Note: the PDK is modified. The flow below ran on IHP SG13G2 with a modified .lib file, in which the cells' delays, pin capacitances and power were randomly rescaled. The results are therefore not those of the original IHP SG13G2. The other PDK files (.lef, .gds, wire RC) are unchanged.

--- config.mk ---
export PLATFORM = ihp-sg13g2
export DESIGN_NAME = kernel_loader
export DESIGN_NICKNAME = d
export VERILOG_FILES = /design/src/rtl/pedal_pkg.sv /design/src/rtl/kernel_bank.sv /design/src/rtl/kernel_loader.sv
export SDC_FILE = /design/constraint.sdc
export NUM_CORES = 1
export LEC_CHECK = 0
export BUFFER_PORTS_ARGS = -buffer_cell sg13g2_buf_4
export CORE_MARGIN = 35
export CORE_UTILIZATION = 40
export CTS_BUF_LIST = sg13g2_buf_16
export DETAILED_ROUTE_END_ITERATION = 12
export GPL_TIMING_DRIVEN = 0
export LIB_FILES = /design/modified/sg13g2_stdcell_typ_1p20V_25C.lib
export SKIP_CTS_REPAIR_TIMING = 1
export SLEW_MARGIN = 0
export SYNTH_ARGS = -nofsm -noshare
export SYNTH_HDL_FRONTEND = slang
export SYNTH_SLANG_ARGS = --single-unit
--- constraint.sdc ---
create_clock -name clk -period 1.8 [get_ports clk]
set_input_delay 0.18 -clock clk [delete_from_list [all_inputs] [get_ports clk]]
set_output_delay 0.18 -clock clk [all_outputs]
set_load 0.05 [all_outputs]
--- src/rtl/pedal_pkg.sv ---
// Shared types and constants for the pedal filter datapath.
package pedal_pkg;

  typedef logic signed [11:0] sample_t;

  // Q1.11 value closest to +1.0; a kernel holding only this tap is pass-through.
  localparam sample_t KERNEL_UNITY = 12'h7FF;

  typedef enum logic [1:0] {
    IDLE,
    FILL,
    CHECK,
    PENDING
  } loader_state_t;

endpackage

--- src/rtl/kernel_bank.sv ---
// Shadow coefficient register file with an indexed write port and an
// atomic parallel commit of every tap into the active kernel register set.
module kernel_bank
  import pedal_pkg::*;
#(
  parameter int DEPTH = 8,
  parameter int WIDTH = 12,
  localparam int IDX_W = $clog2(DEPTH)
) (
  input  logic                         clk,
  input  logic                         reset,
  input  logic                         wr_en,
  input  logic [IDX_W-1:0]             wr_idx,
  input  logic [WIDTH-1:0]             wr_data,
  input  logic                         clear,
  input  logic                         commit,
  output logic [DEPTH-1:0][WIDTH-1:0]  kernel
);

  logic signed [WIDTH-1:0] shadow [DEPTH];

  // Shadow bank: written one tap at a time, wiped on reset or a discarded load.
  always_ff @(posedge clk) begin
    if (reset || clear) begin
      for (int i = 0; i < DEPTH; i++) shadow[i] <= '0;
    end else if (wr_en) begin
      shadow[wr_idx] <= wr_data;
    end
  end

  // Active kernel: every tap replaced on the same edge so the filter never sees a mix.
  always_ff @(posedge clk) begin
    if (reset) begin
      kernel    <= '0;
      kernel[0] <= WIDTH'(KERNEL_UNITY);
    end else if (commit) begin
      for (int i = 0; i < DEPTH; i++) kernel[i] <= shadow[i];
    end
  end

endmodule

--- src/rtl/kernel_loader.sv ---
// Filter kernel loader: accepts DEPTH coefficients over valid/ready into a
// shadow bank and swaps them into the active kernel on the next update strobe.
// Optional feature macro: KERNEL_CHECKSUM_EN (adds a trailing checksum word).
module kernel_loader
  import pedal_pkg::*;
#(
  parameter int DEPTH = 8,
  parameter int WIDTH = 12
) (
  input  logic                         clk,
  input  logic                         reset,
  input  logic                         load_start,
  input  logic                         load_abort,
  input  logic [WIDTH-1:0]             coef_in,
  input  logic                         coef_valid,
  output logic                         coef_ready,
  input  logic                         update,
  output logic [DEPTH-1:0][WIDTH-1:0]  kernel,
  output logic                         kernel_swap,
  output logic                         busy,
  output logic                         err_checksum
);

  localparam int IDX_W = $clog2(DEPTH);
  localparam logic [IDX_W-1:0] LAST = IDX_W'(DEPTH - 1);

  loader_state_t    state, state_next;
  logic [IDX_W-1:0] idx, idx_next;
  logic             xfer;
  logic             bank_we, bank_clr, bank_commit;

`ifdef KERNEL_CHECKSUM_EN
  logic [WIDTH-1:0] acc, acc_next;
  logic             err_next;
`endif

  assign xfer = coef_valid && coef_ready;

  // Next-state logic: abort beats restart, restart beats normal progress.
  always_comb begin
    state_next  = state;
    idx_next    = idx;
    bank_we     = 1'b0;
    bank_clr    = 1'b0;
    bank_commit = 1'b0;
`ifdef KERNEL_CHECKSUM_EN
    acc_next    = acc;
    err_next    = 1'b0;
`endif
    if (load_abort) begin
      state_next = IDLE;
      idx_next   = '0;
    end else if (load_start) begin
      state_next = FILL;
      idx_next   = '0;
`ifdef KERNEL_CHECKSUM_EN
      acc_next   = '0;
`endif
    end else begin
      case (state)
        FILL: begin
          if (xfer) begin
            bank_we = 1'b1;
`ifdef KERNEL_CHECKSUM_EN
            acc_next = acc + coef_in;
`endif
            if (idx == LAST) begin
`ifdef KERNEL_CHECKSUM_EN
              state_next = CHECK;
`else
              state_next = PENDING;
`endif
            end else begin
              idx_next = idx + 1'b1;
            end
          end
        end
`ifdef KERNEL_CHECKSUM_EN
        CHECK: begin
          if (xfer) begin
            if (coef_in == acc) begin
              state_next = PENDING;
            end else begin
              err_next   = 1'b1;
              bank_clr   = 1'b1;
              state_next = IDLE;
              idx_next   = '0;
            end
          end
        end
`endif
        PENDING: begin
          if (update) begin
            bank_commit = 1'b1;
            state_next  = IDLE;
            idx_next    = '0;
          end
        end
        default: begin
          state_next = state;
        end
      endcase
    end
  end

  // Control registers; handshake and status outputs are registered from the next state.
  always_ff @(posedge clk) begin
    if (reset) begin
      state       <= IDLE;
      idx         <= '0;
      coef_ready  <= 1'b0;
      busy        <= 1'b0;
      kernel_swap <= 1'b0;
    end else begin
      state       <= state_next;
      idx         <= idx_next;
      coef_ready  <= (state_next == FILL) || (state_next == CHECK);
      busy        <= (state_next != IDLE);
      kernel_swap <= bank_commit;
    end
  end

`ifdef KERNEL_CHECKSUM_EN
  // Running modulo-2^WIDTH checksum and its one-cycle mismatch flag.
  always_ff @(posedge clk) begin
    if (reset) begin
      acc          <= '0;
      err_checksum <= 1'b0;
    end else begin
      acc          <= acc_next;
      err_checksum <= err_next;
    end
  end
`else
  assign err_checksum = 1'b0;
`endif

  kernel_bank #(
    .DEPTH (DEPTH),
    .WIDTH (WIDTH)
  ) u_bank (
    .clk     (clk),
    .reset   (reset),
    .wr_en   (bank_we),
    .wr_idx  (idx),
    .wr_data (coef_in),
    .clear   (bank_clr),
    .commit  (bank_commit),
    .kernel  (kernel)
  );

endmodule

--- ihp-sg13g2_excerpts/config.mk ---
# From ihp-sg13g2/config.mk (excerpt)
# The design's config.mk overrides what is set with ?=.
export DONT_USE_CELLS += \
sg13g2_lgcp_1 \
sg13g2_sighold \
sg13g2_slgcp_1 \
sg13g2_dfrbp_2
export CORE_MARGIN ?= 17.5
export PLACE_DENSITY ?= 0.65
export MIN_ROUTING_LAYER    ?= Metal2
export MAX_ROUTING_LAYER    ?= Metal5
--- ihp-sg13g2_excerpts/tech.lef ---
# From ihp-sg13g2/lef/sg13g2_tech.lef (excerpt)
LAYER Metal2
  TYPE ROUTING ;
  DIRECTION VERTICAL ;
  PITCH 0.48 ;
  WIDTH 0.20 ;
END Metal2
LAYER Metal3
  TYPE ROUTING ;
  DIRECTION HORIZONTAL ;
  PITCH 0.42 ;
  WIDTH 0.20 ;
END Metal3
LAYER Metal4
  TYPE ROUTING ;
  DIRECTION VERTICAL ;
  PITCH 0.48 ;
  WIDTH 0.20 ;
END Metal4
LAYER Metal5
  TYPE ROUTING ;
  DIRECTION HORIZONTAL ;
  PITCH 0.42 ;
  WIDTH 0.20 ;
END Metal5
# From ihp-sg13g2/lef/sg13g2_stdcell.lef (excerpt)
SITE CoreSite
  CLASS CORE ;
  SIZE 0.48 BY 3.78 ;
END CoreSite
--- ihp-sg13g2_excerpts/setRC.tcl ---
# From ihp-sg13g2/setRC.tcl (excerpt)
# kohm/um and pF/um, for estimates until the routed wires are extracted.
set_layer_rc -layer Metal2 -resistance 2.53519E-03 -capacitance 1.69121E-04
set_layer_rc -layer Metal3 -resistance 1.54329E-03 -capacitance 1.82832E-04
set_layer_rc -layer Metal4 -resistance 6.31424E-04 -capacitance 1.66454E-04
set_layer_rc -layer Metal5 -resistance 6.84051E-04 -capacitance 8.57431E-05
set_wire_rc -signal -resistance 2.07259E-03 -capacitance 1.73072E-04
set_wire_rc -clock -resistance 2.48603E-03 -capacitance 1.44812E-04
--- ihp-sg13g2_excerpts/modified/cells.lib ---
/* modified .lib: these are not the original PDK's values */
/* Excerpt of the modified library that the flow read. It holds, for a selection of cell families,
   the type with the most total area after synthesis (run 1). Some cells of the worst setup path
   after synthesis (run 1) are included. Delay tables are given for some arcs of that path, cut to
   the rows and columns near its slews and loads. Of an arc's conditions, only those that set its
   delay on the path are kept. The other tables are samples, cut to their first index points. Other
   cells, attributes and tables are omitted. */
/* /design/modified/sg13g2_stdcell_typ_1p20V_25C.lib (modified) */
library (sg13g2_stdcell_typ_1p20V_25C) {
  delay_model : table_lookup;
  capacitive_load_unit (1,pf);
  leakage_power_unit : "1pW";
  time_unit : "1ns";
  voltage_unit : "1V";
  nom_voltage : 1.2;
  power_lut_template (POWER_7x7ds1) {
    variable_1 : input_transition_time;
    variable_2 : total_output_net_capacitance;
  }
  lu_table_template (TIMING_DELAY_7x7ds1) {
    variable_1 : input_net_transition;
    variable_2 : total_output_net_capacitance;
  }
  power_lut_template (passive_POWER_7x1ds1) {
    variable_1 : input_transition_time;
  }
  cell (sg13g2_a21oi_1) {
    area : 9.072;
    cell_leakage_power : 176.295;
    pin (Y) {
      direction : "output";
      function : "!((A1*A2)+B1)";
      timing () {
        related_pin : "A1";
        timing_sense : negative_unate;
        timing_type : combinational;
        cell_rise (TIMING_DELAY_7x7ds1) {
          index_1 ("0.0186, 0.0966, 0.174");
          index_2 ("0.001, 0.0234, 0.039");
          values ( \
            "0.0403428, 0.153685, 0.231113", \
            "0.0624771, 0.181599, 0.259392", \
            "0.0745935, 0.205069, 0.283852" \
          );
        }
      }
    }
    pin (A1) {
      direction : "input";
      capacitance : 0.00397837;
    }
    pin (A2) {
      direction : "input";
      capacitance : 0.00402533;
    }
    pin (B1) {
      direction : "input";
      capacitance : 0.00379934;
    }
  }
  cell (sg13g2_and2_1) {
    area : 9.072;
    cell_leakage_power : 147.243;
    pin (X) {
      direction : "output";
      function : "(A*B)";
      timing () {
        related_pin : "A";
        timing_sense : positive_unate;
        timing_type : combinational;
        cell_rise (TIMING_DELAY_7x7ds1) {
          index_1 ("0.0186, 0.0966");
          index_2 ("0.001, 0.0234, 0.039");
          values ( \
            "0.0848608, 0.172905, 0.228845", \
            "0.126064, 0.215354, 0.271196" \
          );
        }
      }
    }
    pin (A) {
      direction : "input";
      capacitance : 0.00333075;
    }
    pin (B) {
      direction : "input";
      capacitance : 0.00332232;
    }
  }
  cell (sg13g2_buf_1) {
    area : 7.2576;
    cell_leakage_power : 187.539;
    pin (X) {
      direction : "output";
      function : "A";
    }
    pin (A) {
      direction : "input";
      capacitance : 0.00294241;
    }
  }
  cell (sg13g2_buf_4) {
    area : 14.5152;
    pin (X) {
      direction : "output";
      function : "A";
      timing () {
        related_pin : "A";
        timing_sense : positive_unate;
        timing_type : combinational;
        cell_fall (TIMING_DELAY_7x7ds1) {
          index_1 ("0.0186, 0.0966, 0.174");
          index_2 ("0.001, 0.0936");
          values ( \
            "0.0768069, 0.155775", \
            "0.122809, 0.203018", \
            "0.153166, 0.23594" \
          );
        }
      }
    }
    pin (A) {
      direction : "input";
      capacitance : 0.00481279;
    }
  }
  cell (sg13g2_dfrbpq_1) {
    area : 48.9888;
    cell_leakage_power : 730.038;
    pin (Q) {
      direction : "output";
      function : "IQ";
      timing () {
        related_pin : "CLK";
        timing_sense : non_unate;
        timing_type : rising_edge;
        cell_rise (TIMING_DELAY_7x7ds1) {
          index_1 ("0.0186, 0.0966");
          index_2 ("0.001, 0.0234");
          values ( \
            "0.146933, 0.208263", \
            "0.18225, 0.24412" \
          );
        }
      }
    }
    pin (CLK) {
      direction : "input";
      capacitance : 0.00354519;
      internal_power () {
        rise_power (passive_POWER_7x1ds1) {
          index_1 ("0.0186, 0.0966");
          values ( \
            "0.00950025, 0.00916803" \
          );
        }
      }
    }
    pin (D) {
      direction : "input";
      capacitance : 0.00181711;
    }
    pin (RESET_B) {
      direction : "input";
      capacitance : 0.00651092;
    }
    ff (IQ,IQN) {
      clear : "RESET_B'";
      clocked_on : "CLK";
      next_state : "D";
    }
  }
  cell (sg13g2_inv_1) {
    area : 5.4432;
    cell_leakage_power : 87.5744;
    pin (Y) {
      direction : "output";
      function : "!(A)";
      timing () {
        related_pin : "A";
        timing_sense : negative_unate;
        timing_type : combinational;
        cell_rise (TIMING_DELAY_7x7ds1) {
          index_1 ("0.0186, 0.0966, 0.174");
          index_2 ("0.001, 0.0234, 0.039");
          values ( \
            "0.0213873, 0.0882928, 0.133262", \
            "0.0414267, 0.132474, 0.179236", \
            "0.0514377, 0.167471, 0.219686" \
          );
        }
      }
    }
    pin (A) {
      direction : "input";
      capacitance : 0.00349829;
    }
  }
  cell (sg13g2_mux2_1) {
    area : 18.144;
    cell_leakage_power : 416.313;
    pin (X) {
      direction : "output";
      function : "(!S*A0)+(S*A1)";
      timing () {
        related_pin : "S";
        timing_sense : negative_unate;
        timing_type : combinational;
        when : "(A0 * !A1)";
        cell_fall (TIMING_DELAY_7x7ds1) {
          index_1 ("0.0186, 0.0966");
          index_2 ("0.001, 0.0234");
          values ( \
            "0.185733, 0.274277", \
            "0.230469, 0.318916" \
          );
        }
      }
      internal_power () {
        related_pin : "S";
        rise_power (POWER_7x7ds1) {
          index_1 ("0.0186, 0.0966, 0.174");
          index_2 ("0.001, 0.0234, 0.039");
          values ( \
            "0.0134336, 0.0139969, 0.0140376", \
            "0.0132984, 0.0138332, 0.0139196", \
            "0.0132523, 0.0136822, 0.0137734" \
          );
        }
      }
    }
    pin (A0) {
      direction : "input";
      capacitance : 0.00244688;
    }
    pin (A1) {
      direction : "input";
      capacitance : 0.00253846;
    }
    pin (S) {
      direction : "input";
      capacitance : 0.00444427;
    }
  }
  cell (sg13g2_nand2_1) {
    area : 7.2576;
    cell_leakage_power : 76.3709;
    pin (Y) {
      direction : "output";
      function : "!(A*B)";
      timing () {
        related_pin : "A";
        timing_sense : negative_unate;
        timing_type : combinational;
        cell_rise (TIMING_DELAY_7x7ds1) {
          index_1 ("0.0186, 0.0966, 0.174");
          index_2 ("0.001, 0.0234, 0.039");
          values ( \
            "0.0229452, 0.0877289, 0.131397", \
            "0.0441427, 0.130808, 0.176034", \
            "0.0547211, 0.164941, 0.215568" \
          );
        }
      }
      internal_power () {
        related_pin : "B";
        rise_power (POWER_7x7ds1) {
          index_1 ("0.0186, 0.0966");
          index_2 ("0.001, 0.0234");
          values ( \
            "0.00203324, 0.00218702", \
            "0.00187423, 0.00204513" \
          );
        }
      }
    }
    pin (A) {
      direction : "input";
      capacitance : 0.00346312;
    }
    pin (B) {
      direction : "input";
      capacitance : 0.00357374;
    }
  }
  cell (sg13g2_nor2b_1) {
    area : 9.072;
    cell_leakage_power : 149.797;
    pin (Y) {
      direction : "output";
      function : "!(A+!B_N)";
    }
    pin (A) {
      direction : "input";
      capacitance : 0.00330353;
    }
    pin (B_N) {
      direction : "input";
      capacitance : 0.0025605;
    }
  }
  cell (sg13g2_nor4_2) {
    area : 21.7728;
    pin (Y) {
      direction : "output";
      function : "!(A+B+C+D)";
      timing () {
        related_pin : "D";
        timing_sense : negative_unate;
        timing_type : combinational;
        cell_rise (TIMING_DELAY_7x7ds1) {
          index_1 ("0.0186, 0.0966");
          index_2 ("0.001, 0.0468, 0.078");
          values ( \
            "0.0747191, 0.407897, 0.62955", \
            "0.103845, 0.438637, 0.661147" \
          );
        }
      }
    }
    pin (A) {
      direction : "input";
      capacitance : 0.00650753;
    }
    pin (B) {
      direction : "input";
      capacitance : 0.00646039;
    }
    pin (C) {
      direction : "input";
      capacitance : 0.00640943;
    }
    pin (D) {
      direction : "input";
      capacitance : 0.00625339;
    }
  }
  cell (sg13g2_o21ai_1) {
    area : 9.072;
    cell_leakage_power : 158.3;
    pin (Y) {
      direction : "output";
      function : "!((A1+A2)*B1)";
      timing () {
        related_pin : "A1";
        timing_sense : negative_unate;
        timing_type : combinational;
        cell_rise (TIMING_DELAY_7x7ds1) {
          index_1 ("0.0186, 0.0966, 0.174");
          index_2 ("0.001, 0.0234");
          values ( \
            "0.0775361, 0.259407", \
            "0.110604, 0.296997", \
            "0.132105, 0.329167" \
          );
        }
      }
    }
    pin (A1) {
      direction : "input";
      capacitance : 0.00370871;
    }
    pin (A2) {
      direction : "input";
      capacitance : 0.00367466;
    }
    pin (B1) {
      direction : "input";
      capacitance : 0.00353059;
    }
  }
  cell (sg13g2_or2_1) {
    area : 9.072;
    cell_leakage_power : 149.363;
    pin (X) {
      direction : "output";
      function : "(A+B)";
      timing () {
        related_pin : "A";
        timing_sense : positive_unate;
        timing_type : combinational;
        cell_fall (TIMING_DELAY_7x7ds1) {
          index_1 ("0.0186, 0.0966");
          index_2 ("0.001, 0.0234, 0.039");
          values ( \
            "0.139092, 0.236064, 0.290106", \
            "0.183132, 0.281337, 0.335427" \
          );
        }
      }
    }
    pin (A) {
      direction : "input";
      capacitance : 0.00224656;
    }
    pin (B) {
      direction : "input";
      capacitance : 0.00209038;
    }
  }
  cell (sg13g2_or3_1) {
    area : 12.7008;
    pin (X) {
      direction : "output";
      function : "(A+B+C)";
      timing () {
        related_pin : "C";
        timing_sense : positive_unate;
        timing_type : combinational;
        cell_fall (TIMING_DELAY_7x7ds1) {
          index_1 ("0.0186, 0.0966, 0.174");
          index_2 ("0.001, 0.0234");
          values ( \
            "0.16896, 0.28104", \
            "0.211957, 0.325014", \
            "0.246548, 0.361565" \
          );
        }
      }
    }
    pin (A) {
      direction : "input";
      capacitance : 0.00236075;
    }
    pin (B) {
      direction : "input";
      capacitance : 0.00230014;
    }
    pin (C) {
      direction : "input";
      capacitance : 0.0021868;
    }
  }
  cell (sg13g2_tiehi) {
    area : 7.2576;
    cell_leakage_power : 116.132;
    pin (L_HI) {
      direction : "output";
      function : "1";
    }
  }
}
The following results are with the modified .lib, not the original.
-- The excerpt's cells in the synthesized netlist (run 1)
- cells by type (cell type ; count ; area (um^2)):
    dfrbpq_1 ; 200 ; 9797.8
    mux2_1 ; 109 ; 1977.7
    nand2_1 ; 179 ; 1299.1
    nor2b_1 ; 101 ; 916.3
    a21oi_1 ; 91 ; 825.6
    buf_1 ; 32 ; 232.2
    buf_4 ; 16 ; 232.2
    or2_1 ; 13 ; 117.9
    and2_1 ; 3 ; 27.2
    nor4_2 ; 1 ; 21.8
    or3_1 ; 1 ; 12.7
    inv_1 ; 2 ; 10.9
    o21ai_1 ; 1 ; 9.1
    tiehi ; 1 ; 7.3
    types not in the excerpt (11) ; 32 ; 373.8
    total ; 782 ; 15861.5

-- Cell delays on the worst setup path before layout (run 1)
OpenSTA, ideal clock, no wires.
- path type: input to register
- arrival at the input port: 0.1800 ns
- arcs (cell type ; pins ; edge in and out ; input slew (ns) ; load capacitance (pF) ; arc delay (ns)):
    buf_8 ; A->X ; fall->fall ; 0.0000 ; 0.0198 ; 0.0748
    or3_1 ; C->X ; fall->fall ; 0.0276 ; 0.0046 ; 0.1920
    buf_4 ; A->X ; fall->fall ; 0.0587 ; 0.0193 ; 0.1162
    or2_1 ; A->X ; fall->fall ; 0.0381 ; 0.0123 ; 0.1991
    nor4_2 ; D->Y ; fall->rise ; 0.0827 ; 0.0203 ; 0.2395
    buf_8 ; A->X ; rise->rise ; 0.2920 ; 0.0448 ; 0.2017
    mux2_1 ; S->X ; rise->fall ; 0.0578 ; 0.0018 ; 0.2115
- arrival time: 1.4147 ns
- required time: 1.6814 ns
- setup slack: 0.2666 ns

The following results are with the modified .lib, not the original.
==> results of run 1 <==
-- cell usage after synthesis --
library cell	instances	area share, %
tielo	1	0.046
mux2_1	109	12
nand3b_1	1	0.080
nor2_1	4	0.18
dfrbpq_1	200	62
tiehi	1	0.046
nand3_1	6	0.34
nand4_1	3	0.21
buf_4	16	1.5
buf_8	4	0.59
nor3_2	3	0.31
a21oi_1	91	5.2
nand2_1	179	8.2
nand2b_1	1	0.057
nor3_1	5	0.29
o21ai_1	1	0.057
or2_1	13	0.74
nor4_2	1	0.14
inv_1	2	0.069
and2_1	3	0.17
nor2b_1	101	5.8
or3_1	1	0.080
buf_2	3	0.17
buf_1	32	1.5
nor2b_2	1	0.080
-- routing by layer --
layer	wire (µm)	part of all wire (%)	vias to the layer above	global-route usage, %
Metal5	1	0.0028	-	0
Metal2	19600	55	2820	15.8
Metal4	349	0.98	2	0.0116
Metal3	15700	44	44	10.4
Metal1	-	-	3412	-
-- metrics by stage --
stage,cell area (µm²),hold WS [ns],setup slack [ns]
final,22000,0.0221,0.0668
after global routing,22000,0.00154,-0.0269
after CTS,21600,-0.0557,-0.680
after detailed placement,19300,0.268,-0.664
after global placement,19000,0.268,0.0685
after floorplan,17300,0.243,0.267
-- where the power goes --
group | internal [mW] | switching [mW]
Clock | 4.56 | 1.92
Sequential | 5.14 | 0.00170
Combinational | 0.0531 | 0.178
-- flip-flops by register name (all words and copies together) (netlist names) --
register / flops
busy: 1
coef_ready: 1
idx: 3
kernel: 96
kernel_swap: 1
state: 2
u_bank.shadow: 96
-- cell families (layout without fill, tap and decap cells) --
group / Yosys count / in the layout / synth area share, %
other cells: 2 / 201 / 0.0915
mux: 109 / 109 / 12.5
flops: 200 / 200 / 61.8
simple gates: 322 / 322 / 16.6
buf+inv: 57 / 293 / 3.76
compound gates: 92 / 92 / 5.26
-- worst reg2reg max path, stage by stage (launching register included) --
cell	delay, ns
dfrbpq_1	0.17
buf_4	0.10
nand3b_1	0.11
buf_4	0.13
nor3_2	0.20
nand3_1	0.25
buf_4	0.20
buf_1	0.22
mux2_1	0.24
-- worst min-delay path by stage --
stage,endpoint,from
2_1_floorplan,state[0]$_SDFF_PP0_,load_abort
3_3_place_gp,kernel[49]$_SDFFE_PP0P_,u_bank.shadow[4][1]$_SDFFCE_PN0P_
3_5_place_dp,kernel[53]$_SDFFE_PP0P_,u_bank.shadow[4][5]$_SDFFCE_PN0P_
4_1_cts,state[0]$_SDFF_PP0_,load_abort
5_1_grt,busy$_SDFF_PP0_,load_start
6_report,busy$_SDFF_PP0_,load_start
-- final cells by class --
type                            instances  area [µm²]  area share, %
Clock buffer                           49        2220           10.1
Timing Repair Buffer                  179        2380           10.8
Multi-Input combinational cell        523        5460           24.8
Buffer                                 55         595           2.71
Clock inverter                          8        43.5          0.198
Inverter                                2        10.9         0.0496
Sequential cell                       200        9800           44.6
Tie cell                              201        1460           6.64
==> results.md, run 1 <==
* Status: finished, violations left
* Failing checks: fanout limit
* Worst-path clk slew at 0.03 ns
* R2r startpoint: state[1]$_SDFF_PP0_
* Syn-to-layout area delta at 38.5%
* Die Span Y at 269 µm
* Period minus WS final at 1.73 ns
* Pin count of the biggest net entering global routing at 17
* Pleak at 2230 nW
* Worst R2R Setup Slack at 0.07 ns
* Cell Area, Synth at 15900 µm²
* Htree depth at 5
* Seq/Total Area, Yosys at 61.8%
* Diode count at 0
* Initial Util at 41.4%
* DRC viols at 0
* CP Class: reg2reg
* RD Place Congestion at 0.490
* Final Hold Viols at 0
* Most frequent cells in the layout: dfrbpq_1, tiehi, nand2_1, buf_4, mux2_1
* Row count at 51
* Die width at 269 µm
* Drt initial violations at 265
* Nets at 1229
* Max_cap viols at 0
* CP endpoint kind: flip-flop
* Buf/Inv on CP at 4
* Max Buffers Root-to-Sink at 3
* ANT nets after route at 0
* Worst EP required at 2.09 ns
* Final WL at 35700 µm
* GR Overflow Total at 0
* Setup Skew at 0.00472 ns
* Total iterations of the first detailed-routing run at 4
* Setup TNS at 0 ns
* CTS tree: built
* Synthesized instance count at 782
* TritonCTS Buffers at 49
* Slowest CP cell: nand3_1
* Tap cells at 0
* Final slew viol count at 0
* Slew HR at 82.1%
* Critical Path AT at 2.02 ns
* Clk sinks at 200
* Critical path startpoint category: flip-flop
* Placed cell count at 1146
* Synth Warn # at 1
* Pwr Total at 11.9 mW
* Post-DR vias/cell at 5.16
* Avg Cell Area, Syn at 20.3 µm²
* FF+latch count, synth at 200
* First-pass GRT wire length at 51900 µm
* Die area at 72400 µm²
* Hold WC Path Type: in2reg
* DR WL/cell at 29.3 µm
* Critical Path Start: state[1]$_SDFF_PP0_
* Cell family with most CP delay: buffers and inverters
* # fillers at 2017
* Slew @ Worst Pin at 0.449 ns
* GRT Util Overall at 6.44%
* Reg-to-Reg End: u_bank.shadow[5][1]$_SDFFCE_PN0P_
* Total number of vias at 6278
* Clock latency on the worst-skew pair at 0.40 ns
* I/O Pins at 118
* Worst VDD drop at 13200 µV
* Vias in the first global route at 6804
* Tcrit/Tclk final at 96.3%
* Worst-path cell chain: buf_4 -> nand3b_1 -> buf_4 -> nor3_2 -> nand3_1 -> buf_4 -> buf_1 -> mux2_1
* Root buf cell: buf_16
* Total power per unit cell area at 540 nW/µm²
* DP Wirelength at 26900 µm
* Fmax at 0.577 GHz
* Largest stage delay on the critical path at 0.25 ns
* Most used cell along the critical path: buf_4
* Share of cells above drive strength 1 at 17.7%
* Finished Layout Cells at 1217
* Hold depth at 3
* Unique masters post-synth at 25
* Finish-stage setup viols at 0
* Number of antenna violations at the first check in global routing at 0
* CP Capture Point: u_bank.shadow[5][1]$_SDFFCE_PN0P_
* Core Area at 38300 µm²
* Util after Layout at 57.3%
* Worst r2r path cells at 8
* I/O Buffers at 115
* Worst Path Max Fanout at 8
* Max-fanout violation count at 1
* Crit path depth at 8
Power figures use the tool's default switching activity.
==> run 2, diff against run 1 <==
--- a/config.mk
+++ b/config.mk
@@ -5,6 +5,7 @@
 export SDC_FILE = /design/constraint.sdc
 export NUM_CORES = 1
 export LEC_CHECK = 0
+export ABC_AREA = 1
 export BUFFER_PORTS_ARGS = -buffer_cell sg13g2_buf_4
 export CORE_MARGIN = 35
 export CORE_UTILIZATION = 40
The following results are with the modified .lib, not the original.
==> results.md, run 2 <==
* Status: finished, violations left (unchanged)
* Failing checks: fanout limit (unchanged)
* Period minus WS final at 1.64 ns (was 1.73 ns)
* Tcrit/Tclk final at 91.1% (was 96.3%)
* Slew HR at 83.9% (was 82.1%)
* Biggest regs: kernel x96, u_bank.shadow x96, idx x3 (unchanged)
* Drt initial violations at 265 (unchanged)
* TritonCTS Buffers at 49 (unchanged)
* Most frequent cell after synthesis: dfrbpq_1 (unchanged)
* Nets at 1360 (was 1229)
* Pleak at 2370 nW (was 2230 nW)
* Clock power share at 54.5% (was 54.7%)
* Worst VDD drop at 12700 µV (was 13200 µV)
* Worst EP required at 2.08 ns (was 2.09 ns)
* I/O Pins at 118 (unchanged)
* Finish-stage setup viols at 0 (unchanged)
* Initial Util at 41.1% (was 41.4%)
* Area share of the largest cell type after synthesis at 60.1% (was 61.8%)
* Avg Cell Area, Syn at 17.7 µm² (was 20.3 µm²)
* Max Buffers Root-to-Sink at 3 (unchanged)
* ANT nets after route at 0 (unchanged)
* Clock latency on the worst-skew pair at 0.40 ns (about the same)
* Tap cells at 0 (unchanged)
* Seq pwr share at 43.1% (was 43.4%)
* Switch share at 18.0% (was 17.7%)
* Ys flop type: dfrbpq_1 (unchanged)
* Total power per unit cell area at 539 nW/µm² (was 540 nW/µm²)
* I/O Buffers at 104 (was 115)
* Setup slack at placement at -0.347 ns (was -0.664 ns)
* RSZ-0062 raised after global routing: no
* Combinational share of power at 2.4% (was 2.0%)
* CP Class: reg2reg (unchanged)
* Synth area leaders: dfrbpq_1, a21oi_1, nand2_1 (was dfrbpq_1, mux2_1, nand2_1)
* Post-DR vias/cell at 5.10 (was 5.16)
* RD Place Congestion at 0.507 (was 0.490)
* Row count at 52 (was 51)
* Pwr Total at 11.9 mW (about the same)
* Synth Warn # at 1 (unchanged)
* Number of antenna violations at the first check in global routing at 0 (unchanged)
* CP endpoint kind: flip-flop (unchanged)
* First-pass GRT wire length at 53500 µm (was 51900 µm)
* Pint at 9.78 mW (was 9.76 mW)
* GRT Util Overall at 6.49% (was 6.44%)
* Seq/Total Area, Yosys at 60.1% (was 61.8%)
* Pin count of the biggest net entering global routing at 17 (unchanged)
* Diode count at 0 (unchanged)
* FF+latch count, synth at 200 (unchanged)
* Cell Area, Synth at 16300 µm² (was 15900 µm²)
* Slew @ Worst Pin at 0.404 ns (was 0.449 ns)
* Die Span Y at 272 µm (was 269 µm)
* Max-fanout violation count at 1 (unchanged)
* Hold WC Path Type: in2reg (unchanged)
* Post-layout worst setup margin at 0.160 ns (was 0.0668 ns)
* DP Wirelength at 27400 µm (was 26900 µm)
* Synthesized instance count at 919 (was 782)
* Post-synth top cells: dfrbpq_1, nand2_1, inv_1 (was dfrbpq_1, nand2_1, mux2_1)
* Root buf cell: buf_16 (unchanged)
* Setup Skew at 0.00731 ns (was 0.00472 ns)
* CTS tree: built (unchanged)
* Most frequent cells in the layout: dfrbpq_1, tiehi, nand2_1, buf_4, inv_1 (was dfrbpq_1, tiehi, nand2_1, buf_4, mux2_1)
* Total iterations of the first detailed-routing run at 4 (unchanged)
* Syn-to-layout area delta at 35.8% (was 38.5%)
* Final WL at 36200 µm (was 35700 µm)
* GR Overflow Total at 0 (unchanged)
* Placed cell count at 1282 (was 1146)
* Fmax at 0.610 GHz (was 0.577 GHz)
* Finished Layout Cells at 1348 (was 1217)
* DRC viols at 0 (unchanged)
* Worst-path clk slew at 0.03 ns (about the same)
* Unique masters post-synth at 24 (was 25)
* Util after Layout at 55.9% (was 57.3%)
* Share of cells above drive strength 1 at 17.3% (was 17.7%)
* Largest area contributor in the netlist: dfrbpq_1 (unchanged)
* Die width at 272 µm (was 269 µm)
* Total number of vias at 6877 (was 6278)
* Clk sinks at 200 (unchanged)
* Die area at 73900 µm² (was 72400 µm²)
* NetSw at 2.15 mW (was 2.10 mW)
* Critical path startpoint category: flip-flop (unchanged)
* Final slew viol count at 0 (unchanged)
* Vias in the first global route at 7211 (was 6804)
* Max_cap viols at 0 (unchanged)
* Htree depth at 5 (unchanged)
* Final Hold Viols at 0 (unchanged)
* Core Area at 39600 µm² (was 38300 µm²)
* DR WL/cell at 26.9 µm (was 29.3 µm)
* Worst Path Max Fanout at 8 (unchanged)
* Critical Path AT at 1.92 ns (was 2.02 ns)
* # fillers at 2111 (was 2017)
==> run 2: cell count changes after synthesis, sizes merged, moves of 13 or more <==
cell / before / now
mux2: 109 / 0
inv: 2 / 110
nor2b: 102 / 2
o21ai: 1 / 97
nand3: 6 / 96
nand2b: 1 / 84
nand2: 179 / 127
buf: 55 / 80
or2: 13 / 0
==> run 2: through the flow <==
step                instance area, µm²  hold WS (ns)  setup TNS (ns)
floorplan                        17800         0.266               0
global placement                 19300         0.273               0
detailed placement               19700         0.274          -20.53
CTS                              22000       -0.0437          -12.94
global route                     22100        0.0745               0
finish                           22100        0.0879               0
==> run 2: cells by family (layout without fill, tap and decap cells) <==
kind of cell	count (synthesis)	count (layout)	synth area share [%]
buf+inv	190	420	11.8
simple gates	328	328	16.9
other cells	2	201	0.0890
flops	200	200	60.1
compound gates	199	199	11.1
==> run 2: path summary, 6_finish.rpt <==
path | from | endpoint | slack (ns) | depth (start not counted)
worst max-delay path | state[1]$_SDFF_PP0_ | kernel[26]$_SDFFE_PP0P_ | 0.16 | 10
worst min-delay path | load_abort | state[0]$_SDFF_PP0_ | 0.09 | 4
worst max register to register | state[1]$_SDFF_PP0_ | kernel[26]$_SDFFE_PP0P_ | 0.16 | 10
worst min register to register | kernel[88]$_SDFFE_PP0P_ | kernel[88]$_SDFFE_PP0P_ | 0.28 | 2
==> run 2: area by class of cell <==
cell class	count	area, µm²	share of cell area (%)
Timing Repair Buffer	173	2130	9.60
Inverter	110	615	2.78
Buffer	80	1310	5.93
Clock inverter	8	43.5	0.197
Multi-Input combinational cell	527	4570	20.6
Clock buffer	49	2220	10.0
Tie cell	201	1460	6.59
Sequential cell	200	9800	44.2
==> run 2: critical path, cell delays in order, from the launching register on <==
cell and delay (ns):
dfrbpq_1 0.21, nand2_1 0.11, nor2_2 0.11, nand2_1 0.09, buf_2 0.14, buf_8 0.12
buf_8 0.14, buf_8 0.12, buf_2 0.15, o21ai_1 0.24, a21oi_1 0.07
==> run 2: power by group through the flow <==
stage / Sequential (mW) / Clock (mW) / Combinational [mW]
floorplan: 5.20 / 0 / 0.168
global placement: 5.19 / 0 / 0.244
detailed placement: 5.19 / 0 / 0.258
CTS: 5.14 / 6.55 / 0.260
global route: 5.14 / 6.73 / 0.313
finish: 5.15 / 6.50 / 0.283
==> run 2: routing by layer <==
metal	up-vias	part of all wire, %	GRT usage (%)	routed length [µm]
Metal2	2990	54	15.9	19600
Metal4	0	1.9	0.0173	686
Metal5	-	0	0	0
Metal3	96	44	10.5	15900
Metal1	3791	-	-	-
==> run 3, diff against run 2 <==
--- a/config.mk
+++ b/config.mk
@@ -8,11 +8,12 @@
 export ABC_AREA = 1
 export BUFFER_PORTS_ARGS = -buffer_cell sg13g2_buf_4
 export CORE_MARGIN = 35
-export CORE_UTILIZATION = 40
+export CORE_UTILIZATION = 50
 export CTS_BUF_LIST = sg13g2_buf_16
 export DETAILED_ROUTE_END_ITERATION = 12
 export GPL_TIMING_DRIVEN = 0
 export LIB_FILES = /design/modified/sg13g2_stdcell_typ_1p20V_25C.lib
+export PLACE_DENSITY_LB_ADDON = 0.15
 export SKIP_CTS_REPAIR_TIMING = 1
 export SLEW_MARGIN = 0
 export SYNTH_ARGS = -nofsm -noshare
The following results are with the modified .lib, not the original.
==> results.md, run 3 (synthesized netlist as in run 2, its figures left out) <==
* Status: finished, violations left (unchanged)
* Failing checks: fanout limit (unchanged)
* Finish-stage setup viols at 0 (unchanged)
* CP endpoint kind: flip-flop (unchanged)
* Final slew viol count at 0 (unchanged)
* Critical Path AT at 1.96 ns (was 1.92 ns)
* Period minus WS final at 1.66 ns (was 1.64 ns)
* RSZ-0062 raised after global routing: no (unchanged)
* DR WL/cell at 26.4 µm (was 26.9 µm)
* Die Span Y at 251 µm (was 272 µm)
* Root buf cell: buf_16 (unchanged)
* DRC viols at 0 (unchanged)
* Setup Skew at 0.00936 ns (was 0.00731 ns)
* Seq pwr share at 43.3% (was 43.1%)
* Final Hold Viols at 0 (unchanged)
* Max Buffers Root-to-Sink at 3 (unchanged)
* I/O Pins at 118 (unchanged)
* Total iterations of the first detailed-routing run at 4 (unchanged)
* Pin count of the biggest net entering global routing at 17 (unchanged)
* Tcrit/Tclk final at 92.5% (was 91.1%)
* GRT Util Overall at 7.42% (was 6.49%)
* NetSw at 2.11 mW (was 2.15 mW)
* Syn-to-layout area delta at 35.4% (was 35.8%)
* Htree depth at 5 (unchanged)
* ANT nets after route at 0 (unchanged)
* Worst-path clk slew at 0.03 ns (about the same)
* Worst VDD drop at 29400 µV (was 12700 µV)
* Hold WC Path Type: in2reg (unchanged)
* Tap cells at 0 (unchanged)
* Worst Path Max Fanout at 8 (unchanged)
* Worst EP required at 2.09 ns (was 2.08 ns)
* Die width at 251 µm (was 272 µm)
* Most frequent cells in the layout: dfrbpq_1, tiehi, nand2_1, buf_4, inv_1 (unchanged)
* Die area at 62800 µm² (was 73900 µm²)
* I/O Buffers at 104 (unchanged)
* Max_cap viols at 0 (unchanged)
* Routed length on Metal2 at 19500 µm (was 19600 µm)
* Pint at 9.78 mW (about the same)
* GR Overflow Total at 0 (unchanged)
* Nets at 1357 (was 1360)
* Final WL at 35500 µm (was 36200 µm)
* Clock latency on the worst-skew pair at 0.41 ns (was 0.40 ns)
* Total number of vias at 6982 (was 6877)
* Share of cells above drive strength 1 at 16.8% (was 17.3%)
* Pleak at 1450 nW (was 2370 nW)
* Pwr Total at 11.9 mW (about the same)
* Slew HR at 83.1% (was 83.9%)
* Post-DR vias/cell at 5.19 (was 5.10)
* Fmax at 0.601 GHz (was 0.610 GHz)
* Total power per unit cell area at 539 nW/µm² (about the same)
* WL Metal3 at 15300 µm (was 15900 µm)
* Number of antenna violations at the first check in global routing at 0 (unchanged)
* Max-fanout violation count at 1 (unchanged)
* Finished Layout Cells at 1345 (was 1348)
* Vias in the first global route at 7192 (was 7211)
* DP Wirelength at 26800 µm (was 27400 µm)
* RD Place Congestion at 0.509 (was 0.507)
* TritonCTS Buffers at 49 (unchanged)
* Placed cell count at 1282 (unchanged)
* Slew @ Worst Pin at 0.425 ns (was 0.404 ns)
* Row count at 47 (was 52)
* Switch share at 17.8% (was 18.0%)
* CTS tree: built (unchanged)
* Clk sinks at 200 (unchanged)
* Routed wl Metal4 at 613 µm (was 686 µm)
* First-pass GRT wire length at 51900 µm (was 53500 µm)
* CP Class: reg2reg (unchanged)
* Clock power share at 54.4% (was 54.5%)
* Initial Util at 50.9% (was 41.1%)
* Critical path startpoint category: flip-flop (unchanged)
* Biggest regs: kernel x96, u_bank.shadow x96, idx x3 (unchanged)
* Combinational share of power at 2.3% (was 2.4%)
* Core Area at 32100 µm² (was 39600 µm²)
* Diode count at 0 (unchanged)
* Drt initial violations at 293 (was 265)
==> run 3: area by class of cell <==
class	instances	area, µm²
fill	1503	9990
sequential	200	9800
multi-input combinational	527	4570
clock buffer	49	2220
timing repair buffer	170	2060
tie	201	1460
buffer	80	1310
inverter	110	615
clock inverter	8	43.5
==> run 3: worst max-delay path: stages (launching register included) <==
cell	delay (ns)
dfrbpq_1	0.21
nand2_1	0.10
nor2_2	0.11
buf_8	0.12
buf_2	0.15
nand4_1	0.17
buf_4	0.19
buf_16	0.11
buf_1	0.19
nand2b_1	0.14
nand2_1	0.05
==> run 3: stage by stage <==
stage	instance area [µm²]	setup TNS, ns	utilization (%)	setup slack, ns	hold WS [ns]
2_1_floorplan	17800	0	-	0.578	0.266
3_5_place_dp	19700	-19.80	61.4	-0.344	0.275
5_1_grt	22100	0	68.8	0.00926	0.00251
3_3_place_gp	19300	0	60.1	0.462	0.273
6_report	22100	0	68.8	0.135	0.0194
4_1_cts	22000	-10.25	68.5	-0.257	-0.0202
==> run 3: final timing paths <==
kind | from | endpoint | slack (ns) | depth (start not counted)
min | coef_in[6] | u_bank.shadow[7][6]$_SDFFCE_PN0P_ | 0.02 | 3
max | coef_ready$_SDFF_PP0_ | u_bank.shadow[4][6]$_SDFFCE_PN0P_ | 0.14 | 10
min reg2reg | kernel[82]$_SDFFE_PP0P_ | kernel[82]$_SDFFE_PP0P_ | 0.28 | 2
max reg2reg | coef_ready$_SDFF_PP0_ | u_bank.shadow[4][6]$_SDFFCE_PN0P_ | 0.14 | 10
==> run 3: routing by layer <==
layer | up-vias | track usage, % | share of wire, %
Metal3 | 105 | 11.7 | 43
Metal4 | 0 | 0 | 1.7
Metal5 | - | 0 | 0
Metal2 | 3110 | 18.7 | 55
Metal1 | 3767 | - | -
==> run 3: power groups by stage <==
| stage | combinational (mW) | clock [mW] | sequential, mW |
|---|---|---|---|
| 2_1_floorplan | 0.168 | 0 | 5.20 |
| 4_1_cts | 0.258 | 6.51 | 5.15 |
| 3_5_place_dp | 0.256 | 0 | 5.19 |
| 5_1_grt | 0.305 | 6.68 | 5.14 |
| 6_report | 0.277 | 6.47 | 5.15 |
| 3_3_place_gp | 0.241 | 0 | 5.19 |
